This design was run with modified .lib files in place of the original ASAP7 PDK's. Gate delays, capacitances and power were changed (see the excerpt below), so these are not the results of the original ASAP7. The PDK's .lef, .gds and wire RC files are unchanged.

===== src/rtl/bram_port_ctrl.sv =====
// Client-side port controller for a single-port BRAM: request stream to BRAM cycles, read data after 2 cycles.
// Read responses are buffered in a 2-entry FIFO, and request acceptance stalls while that buffer is full; the bulk-clear sweep blocks requests.
module bram_port_ctrl #(
  parameter int ADDR_WIDTH = 10,
  parameter int DATA_WIDTH = 8
) (
  input  logic                  clk,
  input  logic                  reset_n,
  input  logic                  req_valid,
  output logic                  req_ready,
  input  logic                  req_we,
  input  logic [ADDR_WIDTH-1:0] req_addr,
  input  logic [DATA_WIDTH-1:0] req_wdata,
  output logic                  rsp_valid,
  input  logic                  rsp_ready,
  output logic [DATA_WIDTH-1:0] rsp_rdata,
  input  logic                  clr_start,
  input  logic [DATA_WIDTH-1:0] clr_value,
  output logic                  busy,
  output logic                  clr_done,
  output logic                  mem_we,
  output logic [ADDR_WIDTH-1:0] mem_addr,
  output logic [DATA_WIDTH-1:0] mem_din,
  input  logic [DATA_WIDTH-1:0] mem_dout
);

  localparam logic [0:0] ST_IDLE  = 1'b0;
  localparam logic [0:0] ST_CLEAR = 1'b1;
  localparam logic [ADDR_WIDTH-1:0] LAST_ADDR = '1;
  localparam logic [ADDR_WIDTH-1:0] ADDR_ONE  = {{(ADDR_WIDTH-1){1'b0}}, 1'b1};

  logic [0:0]            state_q, state_d;
  logic [ADDR_WIDTH-1:0] cnt_q, cnt_d;
  logic [DATA_WIDTH-1:0] clr_val_q, clr_val_d;
  logic                  clr_done_q, clr_done_d;
  logic                  rd_pend_q, rd_pend_d;

  logic [DATA_WIDTH-1:0] fifo_q [2];
  logic                  wr_ptr_q, rd_ptr_q;
  logic [1:0]            count_q, count_d;

  logic                  is_idle;
  logic                  accept;
  logic                  push;
  logic                  pop;
  logic [1:0]            slots_used;

  // An issued read reserves its FIFO slot so the BRAM data always has somewhere to land.
  always_comb begin
    is_idle    = (state_q == ST_IDLE);
    slots_used = count_q + {1'b0, rd_pend_q};
    req_ready  = reset_n && is_idle && !clr_start && (slots_used < 2'd2);
    accept     = req_valid && req_ready;
    rd_pend_d  = accept && !req_we;
    push       = rd_pend_q;
    rsp_valid  = (count_q != 2'd0);
    rsp_rdata  = fifo_q[rd_ptr_q];
    pop        = rsp_valid && rsp_ready;
    busy       = (state_q == ST_CLEAR);
    clr_done   = clr_done_q;
  end

  always_comb begin
    count_d = count_q;
    case ({push, pop})
      2'b10:   count_d = count_q + 2'd1;
      2'b01:   count_d = count_q - 2'd1;
      default: count_d = count_q;
    endcase
  end

  always_comb begin
    state_d    = state_q;
    cnt_d      = cnt_q;
    clr_val_d  = clr_val_q;
    clr_done_d = 1'b0;
    case (state_q)
      ST_IDLE: begin
        if (clr_start) begin
          state_d   = ST_CLEAR;
          cnt_d     = '0;
          clr_val_d = clr_value;
        end
      end
      default: begin
        cnt_d = cnt_q + ADDR_ONE;
        if (cnt_q == LAST_ADDR) begin
          state_d    = ST_IDLE;
          clr_done_d = 1'b1;
        end
      end
    endcase
  end

  always_comb begin
    if (state_q == ST_CLEAR) begin
      mem_we   = 1'b1;
      mem_addr = cnt_q;
      mem_din  = clr_val_q;
    end else begin
      mem_we   = accept && req_we;
      mem_addr = req_addr;
      mem_din  = req_wdata;
    end
  end

  always_ff @(posedge clk or negedge reset_n) begin
    if (!reset_n) begin
      state_q    <= ST_IDLE;
      cnt_q      <= '0;
      clr_val_q  <= '0;
      clr_done_q <= 1'b0;
      rd_pend_q  <= 1'b0;
      wr_ptr_q   <= 1'b0;
      rd_ptr_q   <= 1'b0;
      count_q    <= 2'd0;
    end else begin
      state_q    <= state_d;
      cnt_q      <= cnt_d;
      clr_val_q  <= clr_val_d;
      clr_done_q <= clr_done_d;
      rd_pend_q  <= rd_pend_d;
      count_q    <= count_d;
      if (push) wr_ptr_q <= ~wr_ptr_q;
      if (pop)  rd_ptr_q <= ~rd_ptr_q;
    end
  end

  always_ff @(posedge clk) begin
    if (push) fifo_q[wr_ptr_q] <= mem_dout;
  end

endmodule


===== config.mk =====
export PLATFORM = asap7
export DESIGN_NAME = bram_port_ctrl
export DESIGN_NICKNAME = d
export VERILOG_FILES = /design/src/rtl/bram_port_ctrl.sv
export SDC_FILE = /design/constraint.sdc
export NUM_CORES = 1
export LEC_CHECK = 0
export BUFFER_PORTS_ARGS = -buffer_cell BUFx3_ASAP7_75t_R
export CELL_PAD_IN_SITES_DETAIL_PLACEMENT = 2
export CELL_PAD_IN_SITES_GLOBAL_PLACEMENT = 2
export CORE_AREA = 1 1 12.5 12.7
export CORNER = WC
export CTS_CLUSTER_DIAMETER = 40
export CTS_CLUSTER_SIZE = 25
export DETAILED_ROUTE_END_ITERATION = 6
export DIE_AREA = 0 0 13.5 13.7
export GPL_TIMING_DRIVEN = 1
export PLACE_DENSITY = 0.66
export SYNTH_ARGS = -nofsm -noshare
export SYNTH_HDL_FRONTEND = slang
export SYNTH_SLANG_ARGS = --single-unit
export WC_NLDM_LIB_FILES = /design/modified/asap7sc7p5t_AO_RVT_SS_nldm_211120.lib /design/modified/asap7sc7p5t_INVBUF_RVT_SS_nldm_220122.lib /design/modified/asap7sc7p5t_OA_RVT_SS_nldm_211120.lib /design/modified/asap7sc7p5t_SIMPLE_RVT_SS_nldm_211120.lib /design/modified/asap7sc7p5t_SEQ_RVT_SS_nldm_220123.lib

===== constraint.sdc =====
# times in ps, capacitances in fF
create_clock -name clk -period 1560 [get_ports clk]
set_input_delay 78 -clock clk [delete_from_list [all_inputs] [get_ports clk]]
set_output_delay 78 -clock clk [all_outputs]
set_load 2 [all_outputs]

===== asap7_excerpts/config.mk =====
# Excerpt of asap7/config.mk
# A value set with ?= is a default, which the design's own settings replace.
export DONT_USE_CELLS          = *x1p*_ASAP7* *xp*_ASAP7*
export DONT_USE_CELLS          += SDF* ICG*
export IO_PLACER_H             ?= M4
export IO_PLACER_V             ?= M5
export MIN_ROUTING_LAYER       ?= M2
export MIN_CLK_ROUTING_LAYER   ?= M4
export MAX_ROUTING_LAYER       ?= M7

===== asap7_excerpts/tech.lef =====
# Excerpt of asap7/lef/asap7_tech_1x_201209.lef
LAYER M1
  TYPE ROUTING ;
  DIRECTION VERTICAL ;
  PITCH 0.036 ;
  WIDTH 0.018 ;
END M1
LAYER M2
  TYPE ROUTING ;
  DIRECTION HORIZONTAL ;
  WIDTH 0.018 ;
  PITCH 0.045 0.036 ;
END M2
LAYER M3
  TYPE ROUTING ;
  DIRECTION VERTICAL ;
  PITCH 0.036 ;
  WIDTH 0.018 ;
END M3
LAYER M4
  TYPE ROUTING ;
  DIRECTION HORIZONTAL ;
  PITCH 0.048 ;
  WIDTH 0.024 ;
END M4
LAYER M5
  TYPE ROUTING ;
  DIRECTION VERTICAL ;
  PITCH 0.048 ;
  WIDTH 0.024 ;
END M5
LAYER M6
  TYPE ROUTING ;
  DIRECTION HORIZONTAL ;
  PITCH 0.064 ;
  WIDTH 0.032 ;
END M6
LAYER M7
  TYPE ROUTING ;
  DIRECTION VERTICAL ;
  PITCH 0.064 ;
  WIDTH 0.032 ;
  TYPE ROUTING ;
  DIRECTION VERTICAL ;
END M7
# Excerpt of asap7/lef/asap7sc7p5t_28_R_1x_220121a.lef
SITE asap7sc7p5t
  CLASS CORE ;
  SIZE 0.054 BY 0.270 ;
END asap7sc7p5t

===== asap7_excerpts/setRC.tcl =====
# Excerpt of asap7/setRC.tcl
# Resistance in kohm and capacitance in fF, per um of wire. Final timing uses extracted values instead.
set_layer_rc -layer M2 -resistance 4.62311E-02 -capacitance 1.84542E-01
set_layer_rc -layer M3 -resistance 3.63251E-02 -capacitance 1.53955E-01
set_layer_rc -layer M4 -resistance 2.03083E-02 -capacitance 1.89434E-01
set_layer_rc -layer M5 -resistance 1.93005E-02 -capacitance 1.71593E-01
set_layer_rc -layer M6 -resistance 1.18619E-02 -capacitance 1.76146E-01
set_layer_rc -layer M7 -resistance 1.25311E-02 -capacitance 1.47030E-01
set_wire_rc -signal -resistance 3.23151E-02 -capacitance 1.73323E-01
set_wire_rc -clock -resistance 5.13971E-02 -capacitance 1.44549E-01

===== asap7_excerpts/modified/cells.lib =====
/* modified .lib (not the original values) */
/* An excerpt, not the whole library; the values are the modified ones that the flow read. Cells:
   for some kinds of gate, the type with the most instances after synthesis (run 1). Some cells of
   the worst setup path after synthesis (run 1) are included. Some of that path's arcs have their
   delay table, with only the index points near the path's slews and loads. Where several tables fit
   an arc's edges, the slowest sets its delay; tables that set no delay on this path are left out.
   The other tables are samples, cut to their first index points. Units and nominal conditions, the
   same in each file, are given once. Everything else is left out. */
/* /design/modified/asap7sc7p5t_AO_RVT_SS_nldm_211120.lib (modified) */
library (asap7sc7p5t_AO_RVT_SS_nldm_211120) {
  delay_model : table_lookup;
  capacitive_load_unit (1,ff);
  leakage_power_unit : "1pW";
  time_unit : "1ps";
  voltage_unit : "1V";
  nom_voltage : 0.63;
  lu_table_template (delay_template_7x7_x1) {
    variable_1 : input_net_transition;
    variable_2 : total_output_net_capacitance;
  }
  power_lut_template (power_template_7x7_x1) {
    variable_1 : input_transition_time;
    variable_2 : total_output_net_capacitance;
  }
  cell (AO21x1_ASAP7_75t_R) {
    area : 0.08748;
    leakage_power () {
      value : 2505.04;
    }
    pin (Y) {
      direction : output;
      function : "(A1 * A2) + (B)";
      timing () {
        related_pin : "A1";
        timing_sense : positive_unate;
        timing_type : combinational;
        cell_rise (delay_template_7x7_x1) {
          index_1 ("5, 10");
          index_2 ("0.72, 1.44");
          values ( \
            "36.305, 44.0304", \
            "38.1628, 45.8929" \
          );
        }
      }
      internal_power () {
        related_pin : "B";
        when : "(!A1 * !A2)";
        rise_power (power_template_7x7_x1) {
          index_1 ("5, 10, 20");
          index_2 ("0.72, 1.44");
          values ( \
            "0.0842187, 0.0869815", \
            "0.0817792, 0.0846489", \
            "0.0772939, 0.079833" \
          );
        }
      }
    }
    pin (A1) {
      direction : input;
      capacitance : 0.565957;
    }
    pin (A2) {
      direction : input;
      capacitance : 0.581077;
    }
    pin (B) {
      direction : input;
      capacitance : 0.582055;
    }
  }
}
/* /design/modified/asap7sc7p5t_INVBUF_RVT_SS_nldm_220122.lib (modified) */
library (asap7sc7p5t_INVBUF_RVT_SS_nldm_211120) {
  lu_table_template (delay_template_7x7_x1) {
    variable_1 : input_net_transition;
    variable_2 : total_output_net_capacitance;
  }
  cell (BUFx2_ASAP7_75t_R) {
    area : 0.0729;
    leakage_power () {
      value : 2847.71;
    }
    pin (Y) {
      direction : output;
      function : "A";
    }
    pin (A) {
      direction : input;
      capacitance : 0.531825;
    }
  }
  cell (BUFx6f_ASAP7_75t_R) {
    area : 0.1458;
    pin (Y) {
      direction : output;
      function : "A";
      timing () {
        related_pin : "A";
        timing_sense : positive_unate;
        timing_type : combinational;
        cell_fall (delay_template_7x7_x1) {
          index_1 ("40, 80, 160");
          index_2 ("5.76, 11.52, 23.04");
          values ( \
            "52.3889, 59.9143, 73.2601", \
            "66.309, 74.2834, 87.937", \
            "84.7338, 93.2627, 107.465" \
          );
        }
      }
    }
    pin (A) {
      direction : input;
      capacitance : 1.1752;
    }
  }
  cell (INVx1_ASAP7_75t_R) {
    area : 0.04374;
    leakage_power () {
      value : 912.234;
    }
    pin (Y) {
      direction : output;
      function : "!A";
      timing () {
        related_pin : "A";
        timing_sense : negative_unate;
        timing_type : combinational;
        cell_rise (delay_template_7x7_x1) {
          index_1 ("5, 10, 20");
          index_2 ("0.72, 1.44");
          values ( \
            "10.5322, 15.5007", \
            "12.4078, 17.4106", \
            "16.1226, 21.2305" \
          );
        }
      }
    }
    pin (A) {
      direction : input;
      capacitance : 0.613492;
    }
  }
}
/* /design/modified/asap7sc7p5t_OA_RVT_SS_nldm_211120.lib (modified) */
library (asap7sc7p5t_OA_RVT_SS_nldm_211120) {
  lu_table_template (delay_template_7x7_x1) {
    variable_1 : input_net_transition;
    variable_2 : total_output_net_capacitance;
  }
  cell (OA21x2_ASAP7_75t_R) {
    area : 0.10206;
    leakage_power () {
      value : 3618.74;
    }
    pin (Y) {
      direction : output;
      function : "(A1 * B) + (A2 * B)";
    }
    pin (A1) {
      direction : input;
      capacitance : 0.466835;
    }
    pin (A2) {
      direction : input;
      capacitance : 0.494061;
    }
    pin (B) {
      direction : input;
      capacitance : 0.483763;
    }
  }
  cell (OAI21x1_ASAP7_75t_R) {
    area : 0.11664;
    pin (Y) {
      direction : output;
      function : "(!A1 * !A2) + (!B)";
      timing () {
        related_pin : "B";
        timing_sense : negative_unate;
        timing_type : combinational;
        when : "(!A1 * A2)";
        cell_rise (delay_template_7x7_x1) {
          index_1 ("10, 20, 40");
          index_2 ("0.72, 1.44");
          values ( \
            "9.30195, 11.5732", \
            "12.2081, 14.9716", \
            "16.1151, 19.9747" \
          );
        }
      }
    }
    pin (A1) {
      direction : input;
      capacitance : 0.935698;
    }
    pin (A2) {
      direction : input;
      capacitance : 0.795674;
    }
    pin (B) {
      direction : input;
      capacitance : 1.06248;
    }
  }
}
/* /design/modified/asap7sc7p5t_SIMPLE_RVT_SS_nldm_211120.lib (modified) */
library (asap7sc7p5t_SIMPLE_RVT_SS_nldm_211120) {
  lu_table_template (delay_template_7x7_x1) {
    variable_1 : input_net_transition;
    variable_2 : total_output_net_capacitance;
  }
  power_lut_template (power_template_7x7_x1) {
    variable_1 : input_transition_time;
    variable_2 : total_output_net_capacitance;
  }
  cell (AND2x2_ASAP7_75t_R) {
    area : 0.08748;
    leakage_power () {
      value : 5781.66;
    }
    pin (Y) {
      direction : output;
      function : "(A * B)";
      timing () {
        related_pin : "A";
        timing_sense : positive_unate;
        timing_type : combinational;
        cell_rise (delay_template_7x7_x1) {
          index_1 ("5, 10");
          index_2 ("1.44, 2.88, 5.76");
          values ( \
            "34.2812, 41.155, 53.2618", \
            "36.0088, 42.8791, 54.9944" \
          );
        }
      }
    }
    pin (A) {
      direction : input;
      capacitance : 0.371422;
    }
    pin (B) {
      direction : input;
      capacitance : 0.407022;
    }
  }
  cell (NAND2x1_ASAP7_75t_R) {
    area : 0.08748;
    leakage_power () {
      value : 1274.88;
    }
    pin (Y) {
      direction : output;
      function : "(!A) + (!B)";
      timing () {
        related_pin : "A";
        timing_sense : negative_unate;
        timing_type : combinational;
        cell_rise (delay_template_7x7_x1) {
          index_1 ("5, 10");
          index_2 ("0.72, 1.44");
          values ( \
            "19.3231, 25.4502", \
            "21.4456, 27.6253" \
          );
        }
      }
    }
    pin (A) {
      direction : input;
      capacitance : 0.869405;
    }
    pin (B) {
      direction : input;
      capacitance : 0.868977;
    }
  }
  cell (NOR2x1_ASAP7_75t_R) {
    area : 0.08748;
    leakage_power () {
      value : 3137.87;
    }
    pin (Y) {
      direction : output;
      function : "(!A * !B)";
      timing () {
        related_pin : "A";
        timing_sense : negative_unate;
        timing_type : combinational;
        cell_rise (delay_template_7x7_x1) {
          index_1 ("5, 10, 20");
          index_2 ("0.72, 1.44");
          values ( \
            "22.0326, 29.3798", \
            "24.6113, 32.013", \
            "29.0755, 36.5324" \
          );
        }
      }
      internal_power () {
        related_pin : "B";
        rise_power (power_template_7x7_x1) {
          index_1 ("5, 10");
          index_2 ("0.72, 1.44");
          values ( \
            "0.105647, 0.107185", \
            "0.102815, 0.104659" \
          );
        }
      }
    }
    pin (A) {
      direction : input;
      capacitance : 0.855587;
    }
    pin (B) {
      direction : input;
      capacitance : 0.869645;
    }
  }
  cell (OR4x2_ASAP7_75t_R) {
    area : 0.11664;
    leakage_power () {
      value : 3795.1;
    }
    pin (Y) {
      direction : output;
      function : "(A) + (B) + (C) + (D)";
      timing () {
        related_pin : "C";
        timing_sense : positive_unate;
        timing_type : combinational;
        cell_fall (delay_template_7x7_x1) {
          index_1 ("10, 20, 40");
          index_2 ("1.44, 2.88");
          values ( \
            "93.875, 103.595", \
            "96.4112, 106.125", \
            "100.905, 110.639" \
          );
        }
      }
    }
    pin (A) {
      direction : input;
      capacitance : 0.519261;
    }
    pin (B) {
      direction : input;
      capacitance : 0.477302;
    }
    pin (C) {
      direction : input;
      capacitance : 0.475072;
    }
    pin (D) {
      direction : input;
      capacitance : 0.491888;
    }
  }
  cell (TIEHIx1_ASAP7_75t_R) {
    area : 0.04374;
    leakage_power () {
      value : 2.12162;
    }
    pin (H) {
      direction : output;
      function : "1";
    }
  }
  cell (XNOR2x2_ASAP7_75t_R) {
    area : 0.16038;
    leakage_power () {
      value : 5247.94;
    }
    pin (Y) {
      direction : output;
      function : "(A * B) + (!A * !B)";
      timing () {
        related_pin : "A";
        timing_sense : positive_unate;
        timing_type : combinational;
        when : "B";
        cell_rise (delay_template_7x7_x1) {
          index_1 ("5, 10, 20");
          index_2 ("1.44, 2.88, 5.76");
          values ( \
            "40.9269, 48.48, 61.5304", \
            "42.6254, 50.1811, 63.2328", \
            "45.973, 53.5149, 66.5706" \
          );
        }
      }
    }
    pin (A) {
      direction : input;
      capacitance : 0.730775;
    }
    pin (B) {
      direction : input;
      capacitance : 0.695621;
    }
  }
}
/* /design/modified/asap7sc7p5t_SEQ_RVT_SS_nldm_220123.lib (modified) */
library (asap7sc7p5t_SEQ_RVT_SS_nldm_220123) {
  lu_table_template (delay_template_7x7) {
    variable_1 : input_net_transition;
    variable_2 : total_output_net_capacitance;
  }
  power_lut_template (passive_power_template_7x1) {
    variable_1 : input_transition_time;
  }
  cell (DFFASRHQNx1_ASAP7_75t_R) {
    area : 0.37908;
    leakage_power () {
      value : 7087.77;
    }
    pin (QN) {
      direction : output;
      function : "IQN";
      timing () {
        related_pin : "CLK";
        timing_sense : non_unate;
        timing_type : rising_edge;
        cell_fall (delay_template_7x7) {
          index_1 ("5, 10, 20");
          index_2 ("1.44, 2.88, 5.76");
          values ( \
            "142.62, 165.191, 197.866", \
            "145.567, 168.143, 200.795", \
            "151.415, 173.998, 206.665" \
          );
        }
      }
    }
    pin (CLK) {
      direction : input;
      capacitance : 0.308127;
      internal_power () {
        when : "(!D * !RESETN * !SETN * !QN)";
        rise_power (passive_power_template_7x1) {
          index_1 ("5, 10");
          values ( \
            "0.152833, 0.151701" \
          );
        }
      }
    }
    pin (D) {
      direction : input;
      capacitance : 0.374746;
    }
    pin (RESETN) {
      direction : input;
      capacitance : 0.499858;
    }
    pin (SETN) {
      direction : input;
      capacitance : 0.728751;
    }
    ff (IQN,IQNN) {
      clear : "!SETN";
      clocked_on : "CLK";
      next_state : "!D";
      preset : "!RESETN";
    }
  }
}

The following results are with the modified .lib, not the original.
Use of the excerpt's cells after synthesis (run 1)
cells by type
  library cell      count  area of all instances (µm²)
  AO21x1            44     3.849
  INVx1             30     1.312
  NOR2x1            27     2.362
  DFFASRHQNx1       25     9.477
  NAND2x1           16     1.400
  AND2x2            13     1.137
  OA21x2            12     1.225
  BUFx2             11     0.802
  OAI21x1           8      0.933
  OR4x2             4      0.467
  XNOR2x2           3      0.481
  BUFx6f            3      0.437
  TIEHIx1           1      0.044
  other types (17)  50     8.558
  total             247    32.484

Worst setup path after synthesis (run 1), arc by arc
Ideal clock, no wire load.

launch
  kind = register -> register
  launch clock arrival = 0.0 ps

arcs
  library cell  arc      transitions  input slew (ps)  load capacitance (fF)  cell delay (ps)
  DFFASRHQNx1   CLK->QN  rise->fall   0.0              4.31                   178.5
  OR5x1         A->Y     fall->fall   116.9            1.17                   114.0
  BUFx6f        A->Y     fall->fall   43.8             6.63                   54.9
  OR4x2         C->Y     fall->fall   25.8             1.06                   95.2
  OAI21x1       B->Y     fall->rise   34.2             0.37                   13.3

end of the path
  arrival = 455.8 ps
  required time = 1,499.1 ps
  setup slack = 1,043.3 ps

The following results are with the modified .lib, not the original.
==> metrics.md, run 1 <==
| Metric | Value |
|---|---|
| Netlist cell types | `30` |
| Synth area leader | `DFFASRHQNx1` |
| Slew headroom | `0.228` |
| CP Data Arrival Time | `723 ps` |
| Detail Placement HPWL | `546 um` |
| Leak | `0.961 uW` |
| Unrepaired setup endpoints after global routing | `false` |
| Reg clk slew, reported paths | `43 ps` |
| CTS buffer count | `5` |
| Synth Flop Type | `DFFASRHQNx1` |
| Worst R2R Start | `busy` |
| H-Tree Level Count | `2` |
| Tmin final | `801 ps` |
| Clk root buf | `BUFx4` |
| Crit path kind | `register to output pin` |
| Core area | `133 um^2` |
| Area growth, synth to finish | `33.4%` |
| Post-synth ARST share | `0.610` |
| Hold crit path type | `input port to register` |
| Peak Freq | `1250 MHz` |
| FP Rows | `43` |
| WL per Instance | `1.72 um` |
| Share of cells above drive strength 1 | `0.403` |
| Most numerous cell in the Yosys netlist | `AO21x1` |
| Diodes inserted | `0` |
| Main combinational cell family by area after synthesis | `simple AND/OR/NAND/NOR gates` |
| Slew Viols, Final | `0` |
| Top cells by count, synth | `44 x AO21x1, 30 x INVx1, 27 x NOR2x1, 25 x DFFASRHQNx1` |
| # IOs | `71` |
| Clock Latency Late Sink | `111 ps` |
| Top cell type's share of synthesized area | `0.292` |
| IO Port Bufs | `70` |
| Worst Setup SP | `busy` |
| Adder-Cell Fraction of Synth Area | `0` |
| Chip height | `13.7 um` |
| Area fraction in compound gates after synthesis | `0.227` |
| Seq/Total Area, Yosys | `0.435` |
| Slew @ Worst Pin | `247 ps` |
| Clk buf depth | `2` |
| Worst Setup Start Kind | `register` |
| Post-Route Hold Slack | `12.0 ps` |
| First drt pass iteration count | `2` |
| Synth Register Bits | `41` |
| Global-route wire length before repair | `1.24 mm` |
| Post-Syn Area | `32.5 um^2` |
| Hold_sp | `clr_start` |
| Peak supply drop | `0.000288 V` |
| Syn avg cell area | `0.132 um^2` |
| Total negative slack | `0 ps` |
| Starting Density | `0.244` |
| Total of max-cap violations | `0` |
| Fillers | `804` |
| Warning count from the yosys run | `1` |
| Setup Fix Bufs, Post-CTS | `0` |
| Cells after Synth | `247` |
| Outcome | `complete, no violations` |
| Worst Setup End Kind | `output pin` |
| CTS resizes | `0` |
| CP required | `1482 ps` |
| Total gr overflow | `0` |
| # clock sinks | `41` |
| Iter 0 DRT Violations | `53` |
| Crit Path Max Fanout | `29` |
| Tcrit/Tclk final | `0.513` |
| Antenna-violating nets left | `0` |
| Skew final | `7.06 ps` |
| Vias in the first global route | `2604` |
| DR DRC count | `0` |
| Synth area leaders | `DFFASRHQNx1 29%, DFFHQNx1 14%, AO21x1 12%` |
| Fin. Hold Viols | `0` |
| Via count | `2511` |
| Gr usage total | `0.0523` |
| Nets | `396` |
| Pwr dens | `943 mW/mm^2` |
| Die footprint | `185 um^2` |
| Final GP Congestion | `0.511` |
| XOR/XNOR Fraction of Synth Area | `0.0197` |
| Die Wd | `13.5 um` |
| Vias per cell | `5.67` |
| Simple-Gate Fraction of Synth Area | `0.236` |
| Detailed Route WL | `763 um` |
| Largest net degree at the start of global routing | `30` |
| TritonCTS clock tree | `done` |
| # setup viols final | `0` |
metrics by stage:
stage | setup slack (ps) | total power, uW | utilization | area [um^2] | cells
5_1_grt | 718 | 42.9 | 0.326 | 43.3 | 443
2_1_floorplan | 1043 | 21.8 | - | 33.5 | 271
3_3_place_gp | 807 | 27.3 | 0.308 | 41.0 | 414
4_1_cts | 748 | 41.7 | 0.325 | 43.3 | 442
6_report | 759 | 40.9 | 0.326 | 43.3 | 443
3_5_place_dp | 794 | 27.3 | 0.308 | 41.0 | 414
cell type report:
class / instances / area, um^2 / area share
multi-input cells: 160 / 15.7 / 0.361
flip-flops and latches: 41 / 14.1 / 0.326
repair buffers: 93 / 7.80 / 0.180
well taps: 86 / 2.51 / 0.0579
inverters: 30 / 1.31 / 0.0303
tie cells: 25 / 1.09 / 0.0252
clock buffers: 7 / 0.744 / 0.0172
clock inverters: 1 / 0.0729 / 0.00168
critical path, cell delays in order (launching register included):
cell and delay (ps):
DFFASRHQNx1 217, BUFx2 174, NOR2x1 87, AO21x1 73, BUFx3 48
final timing paths:
kind | to | slack [ps] | depth (start not counted)
worst min-delay path | cnt_q[9] | 12 | 3
worst max-delay path | mem_din[1] | 759 | 4
max in group asynchronous | clr_val_q[0] | 1463 | 3
worst max register to register | busy | 802 | 4
worst min register to register | cnt_q[7] | 142 | 1
min in group asynchronous | wr_ptr_q | 34 | 3
power by group:
group	total (uW)	switching [uW]	leakage, uW	internal (uW)
clock	13.6	7.01	0.0195	6.56
combinational	12.0	5.10	0.755	6.15
sequential	15.3	0.0516	0.186	15.0
total	40.9	12.2	0.961	27.8
sequential cells by signal (all words and copies together), names as in the netlist:
register and flops:
busy 1, push 1, fifo_q 16, clr_val_q 8
cnt_q 10, count_q 2, wr_ptr_q 1, clr_done 1
rd_ptr_q 1
repair_timing:
item | CTS | global route
hold buffers | 20 | 1
setup endpoints to repair | 0 | 0
endpoints found under the hold margin | 43 | 1
cell usage in the layout (no fill, tap or decap), drive strengths merged, types with 6 or more instances in the layout:
cell type / Yosys / final
BUF: 15 / 100
AO21: 45 / 45
INV: 30 / 31
NOR2: 28 / 28
DFFASRHQN: 25 / 25
TIEHI: 1 / 25
NAND2: 16 / 16
DFFHQN: 16 / 16
AND2: 13 / 13
OA21: 12 / 12
AND3: 10 / 10
OAI21: 8 / 8
OR4: 6 / 6
logic make-up (layout without fill, tap and decap cells):
logic type / after synthesis / after routing
simple gates: 83 / 83
compound gates: 73 / 73
buf+inv: 45 / 131
flops: 41 / 41
xor+xnor: 4 / 4
other cells: 1 / 25
metal layers:
metal / track usage / wire, um
M2: 0.109 / 305
M3: 0.105 / 377
M4: 0.0172 / 40
M5: 0.0245 / 39
M6: 0 / 0
M7: 0 / 0
Note: power is estimated with default switching activity, not from simulation.
==> run 2, diff against run 1 <==
--- a/config.mk
+++ b/config.mk
@@ -5,17 +5,18 @@
 export SDC_FILE = /design/constraint.sdc
 export NUM_CORES = 1
 export LEC_CHECK = 0
+export ABC_AREA = 1
 export BUFFER_PORTS_ARGS = -buffer_cell BUFx3_ASAP7_75t_R
 export CELL_PAD_IN_SITES_DETAIL_PLACEMENT = 2
 export CELL_PAD_IN_SITES_GLOBAL_PLACEMENT = 2
-export CORE_AREA = 1 1 12.5 12.7
+export CORE_AREA = 1 1 12.7 12.9
 export CORNER = WC
 export CTS_CLUSTER_DIAMETER = 40
 export CTS_CLUSTER_SIZE = 25
 export DETAILED_ROUTE_END_ITERATION = 6
-export DIE_AREA = 0 0 13.5 13.7
+export DIE_AREA = 0 0 13.7 13.9
 export GPL_TIMING_DRIVEN = 1
-export PLACE_DENSITY = 0.66
+export PLACE_DENSITY = 0.67
 export SYNTH_ARGS = -nofsm -noshare
 export SYNTH_HDL_FRONTEND = slang
 export SYNTH_SLANG_ARGS = --single-unit
==> constraint.sdc (replaced) <==
# times in ps, capacitances in fF
create_clock -name clk -period 710 [get_ports clk]
set_input_delay 35.5 -clock clk [delete_from_list [all_inputs] [get_ports clk]]
set_output_delay 35.5 -clock clk [all_outputs]
set_load 2 [all_outputs]
The following results are with the modified .lib, not the original.
==> metrics.md, run 2 <==
| Metric | Value |
|---|---|
| Outcome | `complete, no violations` |
| Netlist cell types | `31 (+3.3%)` |
| Final GP Congestion | `0.518 (+1.3%)` |
| Slew @ Worst Pin | `186 ps (-61.0 ps)` |
| Multi-input gate area | `16.4 um^2 (+4.7%)` |
| Chip height | `13.9 um (+1.5%)` |
| Synth Flop Type | `DFFASRHQNx1` |
| H-Tree Level Count | `2 (unchanged)` |
| Via count | `2505 (-0.24%)` |
| IO Port Bufs | `70 (unchanged)` |
| Hold crit path type | `input port to register` |
| Seq/Total Area, Yosys | `0.421 (-0.0145)` |
| Skew final | `6.83 ps (-0.227 ps)` |
| Family with the most delay on the worst path | `buffers and inverters` |
| Gr usage total | `0.0496 (-0.00263)` |
| TritonCTS clock tree | `done` |
| Worst setup margin | `39.7 ps (-719 ps)` |
| Starting Density | `0.248 (+0.00377)` |
| # IOs | `71 (unchanged)` |
| Synth area leader | `DFFASRHQNx1` |
| Post-synth ARST share | `0.610 (unchanged)` |
| Top cell type's share of synthesized area | `0.282 (-0.00975)` |
| Cells after Synth | `243 (-1.6%)` |
| Most flops, register | `fifo_q` |
| CP Cell Sequence | `BUFx5 -> INVx5 -> NOR2x2 -> AND2x4 -> NAND2x2 -> INVx3 -> NAND2x1 -> OAI21x1 -> BUFx3` |
| # setup viols final | `0 (unchanged)` |
| Commonest non-fill, non-tap cell in the layout | `BUFx3` |
| DR DRC count | `0 (unchanged)` |
| Clk root buf | `BUFx4` |
| Adder-Cell Fraction of Synth Area | `0 (unchanged)` |
| CP Data Arrival Time | `635 ps (-88 ps)` |
| Reg clk slew, reported paths | `44 ps (about the same)` |
| Slew Viols, Final | `0 (unchanged)` |
| Simple-Gate Fraction of Synth Area | `0.256 (+0.0208)` |
| Final Cell Area | `46.2 um^2 (+6.7%)` |
| Largest net degree at the start of global routing | `26 (-13%)` |
| DP Area | `42.2 um^2 (+2.9%)` |
| Main combinational cell family by area after synthesis | `simple AND/OR/NAND/NOR gates` |
| Pwr dens | `3570 mW/mm^2 (+280%)` |
| Commonest non-fill, non-tap cells in the layout | `70 x BUFx3, 48 x BUFx2, 32 x AO21x1, 28 x NOR2x1, 26 x INVx1` |
| Vias per cell | `5.33 (-6.0%)` |
| First drt pass iteration count | `3 (+1)` |
| Clock Latency Late Sink | `111 ps (about the same)` |
| Share of cells above drive strength 1 | `0.458 (+0.0550)` |
| Post-Syn Area | `33.6 um^2 (+3.5%)` |
| Antenna-violating nets left | `0 (unchanged)` |
| Area fraction in compound gates after synthesis | `0.212 (-0.0145)` |
| Slowest stage delay, CP | `173 ps (-44 ps)` |
| # clock sinks | `41 (unchanged)` |
| Total negative slack | `0 ps (unchanged)` |
| FP Rows | `43 (unchanged)` |
| Worst Setup Start Kind | `register` |
| Post-layout util | `0.341 (+0.0153)` |
| Synth Register Bits | `41 (unchanged)` |
| Place WS | `142 ps (-652 ps)` |
| Fillers | `811 (+0.87%)` |
| Most numerous cell in the Yosys netlist | `AO21x1` |
| WL per Instance | `1.58 um (-8.2%)` |
| XOR/XNOR Fraction of Synth Area | `0.0191 (-0.000660)` |
| Worst Setup End Kind | `output pin` |
| Total of max-cap violations | `0 (unchanged)` |
| Number of buffers and inverters on the critical path | `4 (+2)` |
| Iter 0 DRT Violations | `43 (-19%)` |
| Core area | `135 um^2 (+1.9%)` |
| Nets | `423 (+6.8%)` |
| Synth area leaders | `DFFASRHQNx1 28%, DFFHQNx1 14%, AO21x1 8.3%` |
| Fin. Hold Viols | `0 (unchanged)` |
| Clk buf depth | `2 (unchanged)` |
| Tcrit/Tclk final | `0.944` |
| Peak Freq | `1490 MHz` |
| Crit path kind | `register to output pin` |
| Slew headroom | `0.418 (+0.191)` |
| Max reg flops | `16 (unchanged)` |
| CP required | `675 ps (-807 ps)` |
| Warning count from the yosys run | `1 (unchanged)` |
| Top cells by count, synth | `32 x AO21x1, 28 x NOR2x1, 26 x INVx1, 25 x DFFASRHQNx1, 22 x NAND2x1` |
| FF+latch area | `14.1 um^2 (unchanged)` |
| CTS buffer count | `5 (unchanged)` |
| Crit Path Max Fanout | `18 (-38%)` |
| Detail Placement HPWL | `550 um (+0.62%)` |
| Global-route wire length before repair | `1.23 mm (-0.81%)` |
| Area growth, synth to finish | `37.5%` |
| Unrepaired setup endpoints after global routing | `false` |
| Vias in the first global route | `2599 (-0.19%)` |
| Syn avg cell area | `0.138 um^2 (+5.2%)` |
| Total gr overflow | `0 (unchanged)` |
| Peak supply drop | `0.000910 V (+220%)` |
| Die footprint | `190 um^2 (+3.0%)` |
| Slowest CP cell | `DFFASRHQNx1` |
| Die Wd | `13.7 um (+1.5%)` |
| Tmin final | `670 ps` |
| Detailed Route WL | `743 um (-2.6%)` |
| Biggest regs | `fifo_q: 16 flops, cnt_q: 10 flops, clr_val_q: 8 flops` |
| Leak | `0.875 uW (-8.9%)` |
| Diodes inserted | `0 (unchanged)` |
[run 2: what timing repair did]
| action | in CTS | in global routing |
|---|---|---|
| setup endpoints to repair | 0 | 11 |
| gates resized for setup | 0 | 1 |
| setup buffers | 0 | 2 |
| hold buffers | 43 | 0 |
| hold endpoints to repair | 58 | 0 |
[run 2: path summary, 6_finish.rpt]
kind                              start      endpoint  slack, ps  cells past startpoint
hold / removal                   req_we          push          8                      4
setup / recovery                   busy        mem_we         40                      9
hold reg to reg            fifo_q[1][4]  fifo_q[1][4]        114                      1
min in group asynchronous       reset_n  clr_val_q[4]         29                      4
setup reg to reg               cnt_q[4]      cnt_q[9]        169                      5
max in group asynchronous       reset_n  clr_val_q[6]        618                      4
[run 2: cell type report]
type	count	area share
clock buffers	5	0.0110
flip-flops and latches	41	0.306
clock inverters	3	0.00473
well taps	86	0.0543
repair buffers	120	0.213
inverters	31	0.0325
tie cells	25	0.0237
multi-input cells	159	0.355
[run 2: worst reg2reg max path, stage by stage, from the launching register on]
cell	delay, ps
DFFASRHQNx1	215
NOR2x2	98
NAND2x2	53
NOR2x2	47
NAND3x1	43
AND2x4	48
[run 2: layer usage]
layer | global-route usage | share of wire | vias up | wire length (um)
M7 | 0 | 0 | - | 0
M6 | 0 | 0 | 0 | 0
M5 | 0.0191 | 0.043 | 0 | 32
M4 | 0.0181 | 0.057 | 41 | 42
M3 | 0.101 | 0.48 | 97 | 360
M2 | 0.104 | 0.41 | 1339 | 306
M1 | - | - | 1028 | -
[run 2: cell families (layout without fill, tap and decap cells)]
| logic type | count (synthesis) | after routing |
|---|---|---|
| AOI/OAI and AO/OA | 71 | 71 |
| and+or+nand+nor | 84 | 84 |
| DFF | 41 | 41 |
| buffers and inverters | 42 | 159 |
| xor gates and xnor gates | 4 | 4 |
| other | 1 | 25 |
[run 2: metrics by stage]
step | std cells | power [uW] | hold WS [ps]
finish | 470 | 165 | 8.42
global route | 470 | 174 | 1.35
CTS | 468 | 168 | 3.38
detailed placement | 417 | 138 | 45.7
global placement | 417 | 137 | 45.5
floorplan | 267 | 111 | -9.41
[run 2: power breakdown]
group	internal, uW	total [uW]	switching (uW)	leakage (uW)
clock network	10.9	26.8	15.8	0.0166
logic	42.3	84.3	41.4	0.666
registers	43.7	54.1	10.2	0.193
==> run 3, diff against run 2 <==
--- a/config.mk
+++ b/config.mk
@@ -16,7 +16,7 @@
 export DETAILED_ROUTE_END_ITERATION = 6
 export DIE_AREA = 0 0 13.7 13.9
 export GPL_TIMING_DRIVEN = 1
-export PLACE_DENSITY = 0.67
+export PLACE_DENSITY = 0.65
 export SYNTH_ARGS = -nofsm -noshare
 export SYNTH_HDL_FRONTEND = slang
 export SYNTH_SLANG_ARGS = --single-unit
==> constraint.sdc (replaced) <==
# times in ps, capacitances in fF
create_clock -name clk -period 690 [get_ports clk]
set_input_delay 34.5 -clock clk [delete_from_list [all_inputs] [get_ports clk]]
set_output_delay 34.5 -clock clk [all_outputs]
set_load 2 [all_outputs]
The following results are with the modified .lib, not the original.
==> metrics.md, run 3 (synthesized netlist as in run 2, its figures left out) <==
| Metric | Value |
|---|---|
| Pwr dens | `3690 mW/mm^2 (+3.3%)` |
| Total gr overflow | `0 (unchanged)` |
| Starting Density | `0.248 (unchanged)` |
| Place WS | `87.4 ps (-54.6 ps)` |
| Post-layout util | `0.342 (+0.000861)` |
| Critical R2R Capture | `cnt_q[9]` |
| Hold path endpoint | `push` |
| Reg clk slew, reported paths | `40 ps (-4 ps)` |
| Clk root buf | `BUFx4` |
| Dpl cells | `416 (-0.24%)` |
| WL per Instance | `1.60 um (+1.1%)` |
| Crit path kind | `register to output pin` |
| Total negative slack | `0 ps (unchanged)` |
| Hold crit path type | `input port to register` |
| Global-route wire length before repair | `1.28 mm (+3.8%)` |
| Unrepaired setup endpoints after global routing | `false` |
| Nets | `424 (+0.24%)` |
| CTS resizes | `0 (unchanged)` |
| H-Tree Level Count | `2 (unchanged)` |
| Crit Path Max Fanout | `10 (-8)` |
| Reg2reg setup slack | `149 ps (-19 ps)` |
| Most flops, register | `fifo_q` |
| Share of cells above drive strength 1 | `0.460 (+0.00141)` |
| Peak supply drop | `0.000784 V (-14%)` |
| Fin. Hold Viols | `0 (unchanged)` |
| Slew @ Worst Pin | `183 ps (-2.66 ps)` |
| IO Port Bufs | `70 (unchanged)` |
| Max reg flops | `16 (unchanged)` |
| Skew final | `7.31 ps (+0.482 ps)` |
| Total of max-cap violations | `0 (unchanged)` |
| CP Data Arrival Time | `595 ps (-40 ps)` |
| CTS buffer count | `5 (unchanged)` |
| # setup viols final | `0 (unchanged)` |
| Clk buf depth | `2 (unchanged)` |
| FF-to-FF path depth | `5 (unchanged)` |
| Chip height | `13.9 um (unchanged)` |
| Detailed Route WL | `753 um (+1.3%)` |
| Slew headroom | `0.427 (+0.00830)` |
| FP Rows | `43 (unchanged)` |
| Final GP Congestion | `0.517 (about the same)` |
| Slowest CP cell | `DFFASRHQNx1` |
| Vias in the first global route | `2663 (+2.5%)` |
| Worst R2R Start | `cnt_q[4]` |
| First drt pass iteration count | `3 (unchanged)` |
| M4 routed WL | `36 um (-14%)` |
| Largest net degree at the start of global routing | `33 (+27%)` |
| Core area | `135 um^2 (unchanged)` |
| Non-filler cells, final | `471 (+0.21%)` |
| Antenna-violating nets left | `0 (unchanged)` |
| Commonest non-fill, non-tap cells in the layout | `71 x BUFx3, 50 x BUFx2, 32 x AO21x1, 28 x NOR2x1, 26 x INVx1` |
| Commonest non-fill, non-tap cell in the layout | `BUFx3` |
| Iter 0 DRT Violations | `45 (+4.7%)` |
| CP required | `656 ps (-19 ps)` |
| DR WL M3 | `367 um (+1.9%)` |
| Hold_sp | `req_we` |
| Via count | `2526 (+0.84%)` |
| Hold-critical path depth | `4 (unchanged)` |
| Biggest regs | `fifo_q: 16 flops, cnt_q: 10 flops, clr_val_q: 8 flops` |
| Family with the most delay on the worst path | `flip-flops` |
| # IOs | `71 (unchanged)` |
| M2 wire length | `316 um (+3.3%)` |
| CP Cell Sequence | `BUFx6f -> INVx5 -> NOR2x2 -> AND2x4 -> NAND2x2 -> INVx3 -> NAND2x1 -> OAI21x1 -> BUFx3` |
| Leak | `0.879 uW (+0.42%)` |
| # clock sinks | `41 (unchanged)` |
| Tcrit/Tclk final | `0.912` |
| Worst Setup End Kind | `output pin` |
| Vias per cell | `5.36 (+0.62%)` |
| DP Area | `42.1 um^2 (-0.21%)` |
| Die Wd | `13.7 um (unchanged)` |
| Diodes inserted | `0 (unchanged)` |
| Area growth, synth to finish | `37.9%` |
| Worst Setup Start Kind | `register` |
| Number of buffers and inverters on the critical path | `4 (unchanged)` |
| Final Cell Area | `46.3 um^2 (+0.25%)` |
| Die footprint | `190 um^2 (unchanged)` |
| Tmin final | `629 ps` |
| Detail Placement HPWL | `544 um (-1.1%)` |
| Outcome | `complete, no violations` |
| Uppermost layer routed | `M5` |
| Clock Latency Late Sink | `111 ps (about the same)` |
| TritonCTS clock tree | `done` |
| Worst setup margin | `60.6 ps (+21.0 ps)` |
| DR DRC count | `0 (unchanged)` |
| Peak Freq | `1590 MHz` |
| Gr usage total | `0.0513 (+0.00166)` |
| Slowest stage delay, CP | `180 ps (+7 ps)` |
| Slew Viols, Final | `0 (unchanged)` |
## run 3: cell types whose count changed in the layout (fill, tap and decap cells not counted), sizes merged
cell	delta
BUF	+3
INV	-2
## run 3: area by class of cell
cell class / count / area, um^2
fill: 832 / 89.1
multi-input combinational: 159 / 16.4
sequential: 41 / 14.1
timing repair buffer: 121 / 9.96
tap: 86 / 2.51
inverter: 31 / 1.50
tie: 25 / 1.09
clock buffer: 7 / 0.671
clock inverter: 1 / 0.0729
## run 3: through the flow
step | power (uW) | hold WS (ps)
6_report | 171 | 7.30
5_1_grt | 181 | 0.0873
4_1_cts | 174 | 4.04
3_5_place_dp | 142 | 45.2
3_3_place_gp | 141 | 44.7
2_1_floorplan | 114 | -10.4
## run 3: worst max path at each step
| stage | from | end | depth (start not counted) |
|---|---|---|---|
| floorplan | busy | cnt_q[3] | 4 |
| global placement | busy | mem_addr[0] | 4 |
| detailed placement | busy | mem_addr[0] | 4 |
| CTS | busy | mem_we | 9 |
| global route | busy | mem_we | 9 |
| finish | busy | mem_we | 9 |
## run 3: tightest hold or removal path: cells and delay by family
| family | cells | cell delay [ps] |
|---|---|---|
| buf+inv | 3 | 76 |
| simple gates | 1 | 50 |
## run 3: layer usage
layer / vias to the layer above / global-route usage
M7: - / 0
M6: 0 / 0
M5: 0 / 0.0185
M4: 37 / 0.0185
M3: 83 / 0.105
M2: 1376 / 0.108
M1: 1030 / -
## run 3: timing repair
item / CTS / global route
setup buffers: 2 / 0
hold endpoints to repair: 56 / 2
endpoints found under the setup margin: 17 / 0
hold buffers: 43 / 2
## run 3: power breakdown
part	switching [uW]	internal (uW)	leakage (uW)
Combinational	42.4	43.6	0.669
Sequential	10.3	45.0	0.193
Clock	15.4	13.4	0.0174
Total	68.2	102	0.879
